$ cat src/rtl/keccak_padder_param_if.sv
// Word-in / block-out bus of the Keccak padder. The padder takes the slave
// modport; the message source/consumer side takes master.
interface keccak_padder_param_if #(
    parameter int W    = 64,
    parameter int RATE = 1088
);
    localparam int BNW = $clog2(W/8 + 1);

    logic [W-1:0]    in;
    logic            in_valid;
    logic            in_ready;
    logic            is_last;
    logic [BNW-1:0]  byte_num;
    logic [RATE-1:0] out;
    logic            out_valid;
    logic            out_last;
    logic            out_ack;

    modport slave (
        input  in, in_valid, is_last, byte_num, out_ack,
        output in_ready, out, out_valid, out_last
    );

    modport master (
        output in, in_valid, is_last, byte_num, out_ack,
        input  in_ready, out, out_valid, out_last
    );
endinterface

$ cat src/rtl/keccak_padder_param.sv
// Streaming pad10*1 padder: packs W-bit words MSB-first into RATE-bit blocks
// and appends the domain byte / final 0x80, adding a padding-only block when needed.
module keccak_padder_param #(
    parameter int          W      = 64,
    parameter int          RATE   = 1088,
    parameter logic [7:0]  DSBYTE = 8'h06
) (
    input  logic clk,
    input  logic reset,
    keccak_padder_param_if.slave bus
);
    localparam int BW = W / 8;
    localparam int NW = RATE / W;
    localparam int RB = RATE / 8;
    localparam int CW = (NW > 1) ? $clog2(NW) : 1;

    localparam logic [RATE-1:0] PAD_END = RATE'(8'h80);
    localparam logic [RATE-1:0] PAD_BLK = (RATE'(DSBYTE) << (RATE - 8)) | PAD_END;

    typedef enum logic [1:0] {FILL, FULL, OVF, LAST} state_t;

    state_t          state_q, state_d;
    logic [CW-1:0]   cnt_q, cnt_d;
    logic [RATE-1:0] buf_q, buf_d;

    int              nbytes;
    logic [W-1:0]    keep;
    logic [RATE-1:0] word_blk;
    logic [RATE-1:0] ds_blk;
    logic            slot_last;

    // Slots past cnt are always zero, so a word or the domain byte is ORed into place.
    always_comb begin
        nbytes = BW;
        if (bus.is_last && (int'(bus.byte_num) < BW))
            nbytes = int'(bus.byte_num);
        keep      = ~({W{1'b1}} >> (8 * nbytes));
        word_blk  = RATE'(bus.in & keep) << ((NW - 1 - int'(cnt_q)) * W);
        ds_blk    = RATE'(DSBYTE) << ((RB - 1 - (int'(cnt_q) * BW + nbytes)) * 8);
        slot_last = (int'(cnt_q) == NW - 1);
    end

    always_comb begin
        state_d = state_q;
        cnt_d   = cnt_q;
        buf_d   = buf_q;
        case (state_q)
            FILL: begin
                if (bus.in_valid) begin
                    buf_d = buf_q | word_blk;
                    if (!bus.is_last) begin
                        cnt_d = slot_last ? '0 : cnt_q + CW'(1);
                        if (slot_last)
                            state_d = FULL;
                    end else if ((nbytes == BW) && slot_last) begin
                        state_d = OVF;
                    end else begin
                        // A full last word pushes the domain byte into the next slot's first byte.
                        buf_d   = buf_q | word_blk | ds_blk | PAD_END;
                        state_d = LAST;
                    end
                end
            end
            FULL, LAST: begin
                if (bus.out_ack) begin
                    buf_d   = '0;
                    cnt_d   = '0;
                    state_d = FILL;
                end
            end
            OVF: begin
                if (bus.out_ack) begin
                    buf_d   = PAD_BLK;
                    state_d = LAST;
                end
            end
            default: state_d = FILL;
        endcase
    end

    always_ff @(posedge clk or posedge reset) begin
        if (reset) begin
            state_q <= FILL;
            cnt_q   <= '0;
            buf_q   <= '0;
        end else begin
            state_q <= state_d;
            cnt_q   <= cnt_d;
            buf_q   <= buf_d;
        end
    end

    assign bus.in_ready  = (state_q == FILL);
    assign bus.out_valid = (state_q != FILL);
    assign bus.out_last  = (state_q == LAST);
    assign bus.out       = buf_q;
endmodule

$ cat src/flat_wrapper.sv
// flat-port wrapper written by rule: the top's interface ports become plain ports
module keccak_padder_param_flat 
#(
    parameter int          W      = 64,
    parameter int          RATE   = 1088,
    parameter logic [7:0]  DSBYTE = 8'h06
)
  (clk, reset, bus_in, bus_in_valid, bus_is_last, bus_byte_num, bus_out_ack, bus_in_ready, bus_out, bus_out_valid, bus_out_last);
  keccak_padder_param_if #(.W(W), .RATE(RATE)) bus_i ();
  input  logic clk;
  input  logic reset;
  input wire logic [$bits(bus_i.in)-1:0] bus_in;
  input wire logic [$bits(bus_i.in_valid)-1:0] bus_in_valid;
  input wire logic [$bits(bus_i.is_last)-1:0] bus_is_last;
  input wire logic [$bits(bus_i.byte_num)-1:0] bus_byte_num;
  input wire logic [$bits(bus_i.out_ack)-1:0] bus_out_ack;
  output wire logic [$bits(bus_i.in_ready)-1:0] bus_in_ready;
  output wire logic [$bits(bus_i.out)-1:0] bus_out;
  output wire logic [$bits(bus_i.out_valid)-1:0] bus_out_valid;
  output wire logic [$bits(bus_i.out_last)-1:0] bus_out_last;
  assign bus_i.in = bus_in;
  assign bus_i.in_valid = bus_in_valid;
  assign bus_i.is_last = bus_is_last;
  assign bus_i.byte_num = bus_byte_num;
  assign bus_i.out_ack = bus_out_ack;
  assign bus_in_ready = bus_i.in_ready;
  assign bus_out = bus_i.out;
  assign bus_out_valid = bus_i.out_valid;
  assign bus_out_last = bus_i.out_last;
  keccak_padder_param #(.W(W), .RATE(RATE), .DSBYTE(DSBYTE)) u_core (.clk(clk), .reset(reset), .bus(bus_i));
endmodule
$ cat config.mk
export PLATFORM = ihp-sg13g2
export DESIGN_NAME = keccak_padder_param_flat
export DESIGN_NICKNAME = d
export VERILOG_FILES = /design/src/rtl/keccak_padder_param_if.sv /design/src/rtl/keccak_padder_param.sv /design/src/flat_wrapper.sv
export SDC_FILE = /design/constraint.sdc
export NUM_CORES = 2
export LEC_CHECK = 0
export BUFFER_PORTS_ARGS = -buffer_cell sg13g2_buf_2
export CAP_MARGIN = 20
export CELL_PAD_IN_SITES_DETAIL_PLACEMENT = 2
export CELL_PAD_IN_SITES_GLOBAL_PLACEMENT = 2
export CORE_UTILIZATION = 39
export DETAILED_ROUTE_END_ITERATION = 8
export GPL_ROUTABILITY_DRIVEN = 0
export HOLD_SLACK_MARGIN = 0.15
export PLACE_DENSITY_LB_ADDON = 0.1
export SLEW_MARGIN = 15
export SYNTH_ARGS = -nofsm -noshare
export SYNTH_HDL_FRONTEND = slang
export SYNTH_SLANG_ARGS = --single-unit
$ cat constraint.sdc
create_clock -name clk -period 35.5 [get_ports clk]
set_input_delay 7.1 -clock clk [delete_from_list [all_inputs] [get_ports clk]]
set_output_delay 7.1 -clock clk [all_outputs]
set_load 0.03 [all_outputs]
==> qor.txt <==
Routed len/inst -> 51.90 um
IO buf count -> 1163
Worst VDD drop -> 0.7021 mV
WP data arrival -> 9.58 ns
Share of cells above drive strength 1 -> 24.10%
Die X-Extent -> 495.2 um
Setup TNS -> 0 ns
Static leakage -> 7364 nW
Hold_buf cts -> 0
Pre-Repair DR Iteration Count -> 5
Slew Limit Fails -> 0
# DRC -> 0
Compound-Gate Fraction of Synth Area -> 13.73%
Clock buffer depth -> 4
WP data required -> 35.73 ns
Failing checks -> fanout limit
Crit share post-route -> 26.32%
Mapped Nets -> 4382
Max FO, Critical Path -> 8
Type of the worst setup path -> primary input to asynchronous set/reset pin
Clock transition at path regs -> 0.02 ns
# Max-Cap Violations -> 0
Clk sinks -> 1095
Hold Crit Class -> register to register
Simple-gate share of the synthesized area -> 14.18%
Most common cell after layout, fill and taps aside -> buf_2
Largest net degree at the start of global routing -> 17
R2R setup slack -> 32.60 ns
Die ar. -> 245200 um^2
Root buffer cell -> buf_16
Io pins -> 1164
Final min period -> 9.343 ns
Register area share after synthesis -> 64.96%
Diode count -> 0
Post-DP HPWL -> 245.6 mm
Layout Utilization -> 48.02%
Register bit total from synthesis -> 1095
Main flop type after synthesis -> dfrbpq_1
F_max -> 0.1070 GHz
CTS resizes -> 0
Final #Nets -> 5882
First-pass GRT wire length -> 409.7 mm
XOR/XNOR Fraction of Synth Area -> 0.08788%
Post-synthesis cell count -> 4309
Initial Util -> 39.27%
Area Growth Syn to Fin -> 22.30%
Clock Latency Late Sink -> 0.43 ns
RSZ-0062 raised after global routing -> false
Worst slew pin tran -> 1.325 ns
Vias -> 39320
Setup crit end kind -> asynchronous set/reset pin
Site row count -> 121
Antenna-violating nets left -> 0
PD cells -> 33.64 nW/um^2
Synthesized area per cell -> 19.17 um^2
Vias in the first global route -> 41550
Final Skew -> 0.01729 ns
Worst slew margin -> 47.17%
Commonest non-fill, non-tap cells in the layout -> buf_2 (1163), dfrbpq_1 (1095), a21oi_1 (942)
Result of the run -> finished with violations
Tapcells -> 0
Die span in y -> 495.2 um
CTS buffer count -> 186
Routed Wire Length -> 301.9 mm
Core area -> 210300 um^2
Initial antenna violation count -> 3
GRT Total Usage -> 15.33%
Setup-failing EPs final -> 0
GR Overflow Total -> 0
DRT iter0 DRCs -> 2655
DR vias/cell -> 6.760
CTS tree -> built
Largest family of logic cells by synthesized area -> simple AND/OR/NAND/NOR gates
Mux contribution to synthesized area -> 0.08788%
Yosys warning total -> 1
Post-CTS Repair Setup Buffers -> 0
Post-synth cell types -> 36
Cell area after synthesis -> 82590 um^2
CTS H-Tree Depth -> 5
Crit path launch type -> primary input
Final Hold Fails -> 0
Max-fanout violation count -> 1
stage by stage:
step | setup slack, ns | std cells | cell area (um^2) | hold WS, ns | power [W]
after global routing | 26.11 | 5817 | 101000 | 0.2901 | 0.003475
after global placement | 25.88 | 5621 | 92160 | 0.2701 | 0.002192
after CTS | 26.26 | 5817 | 101000 | 0.2800 | 0.003386
final | 26.16 | 5817 | 101000 | 0.2780 | 0.003398
after detailed placement | 25.78 | 5621 | 92160 | 0.2737 | 0.002197
after floorplan | 9.865 | 4309 | 82590 | 0.3428 | 0.002138
area by class of cell:
type | instances | area [um^2]
Multi-Input combinational cell | 2696 | 23190
Clock inverter | 1 | 5.443
Clock buffer | 195 | 8845
Sequential cell | 1095 | 53640
Fill cell | 12950 | 109300
Inverter | 40 | 219.5
Timing Repair Buffer | 1790 | 15100
cell usage after synthesis, types with 6 or more instances:
cell,instances,area (um^2)
inv_1,39,212.3
buf_8,51,1203
buf_2,206,1869
a21oi_1,942,8546
buf_1,120,870.9
a21o_1,8,101.6
or2_1,8,72.58
nor4_2,6,130.6
nand2_1,283,2054
nand2b_1,11,99.79
and3_1,24,304.8
a22oi_1,140,1519
nor2b_1,7,63.50
nor3_2,25,408.2
dfrbpq_1,1095,53640
nor3_1,33,299.4
nand4_1,20,217.7
nand3_1,60,544.3
a221oi_1,13,188.7
and2_1,74,671.3
o21ai_1,108,979.8
nor2_1,899,6525
buf_4,97,1408
nor2_2,7,76.20
registers in the layout (all words and copies together), names as in the netlist:
register	cells
u_core.cnt_q	5
u_core.state_q	2
u_core.bus.out	1088
final timing paths:
check	startpoint	to	depth (start not counted)
worst max-delay path	reset	u_core.bus.out[133]	12
worst min-delay path	u_core.bus.out[345]	u_core.bus.out[345]	2
worst max register to register	u_core.state_q[0]	u_core.bus.out[972]	14
worst min register to register	u_core.bus.out[345]	u_core.bus.out[345]	2
max in group clk	bus_out_ack	u_core.bus.out[972]	14
min in group asynchronous	reset	u_core.bus.out[679]	3
report_power, final:
| part | switching [W] | internal [W] |
|---|---|---|
| Sequential | 0.0000218 | 0.00173 |
| Clock | 0.000401 | 0.000799 |
| Combinational | 0.000351 | 0.0000874 |
critical path: stages:
cell and delay, ns:
buf_2 0.07, inv_1 0.06, buf_1 0.19, buf_1 0.26
buf_1 0.19, buf_1 0.25, buf_1 0.24, buf_1 0.25
buf_1 0.23, buf_1 0.22, buf_1 0.25, buf_1 0.27
per-layer routing:
metal	GRT usage [%]	up-vias	wire, um
Metal1	-	18340	-
Metal2	36.73	20190	155900
Metal3	24.78	774	136500
Metal4	0.7233	28	8753
Metal5	0.1193	-	801
cells by family after synthesis:
family,Yosys count
AND/OR/NAND/NOR,1476
AO/OA/AOI/OAI,1211
flip-flops,1095
buffers and inverters,518
XOR/XNOR,5
multiplexers,4
Power figures use the tool's default switching activity.
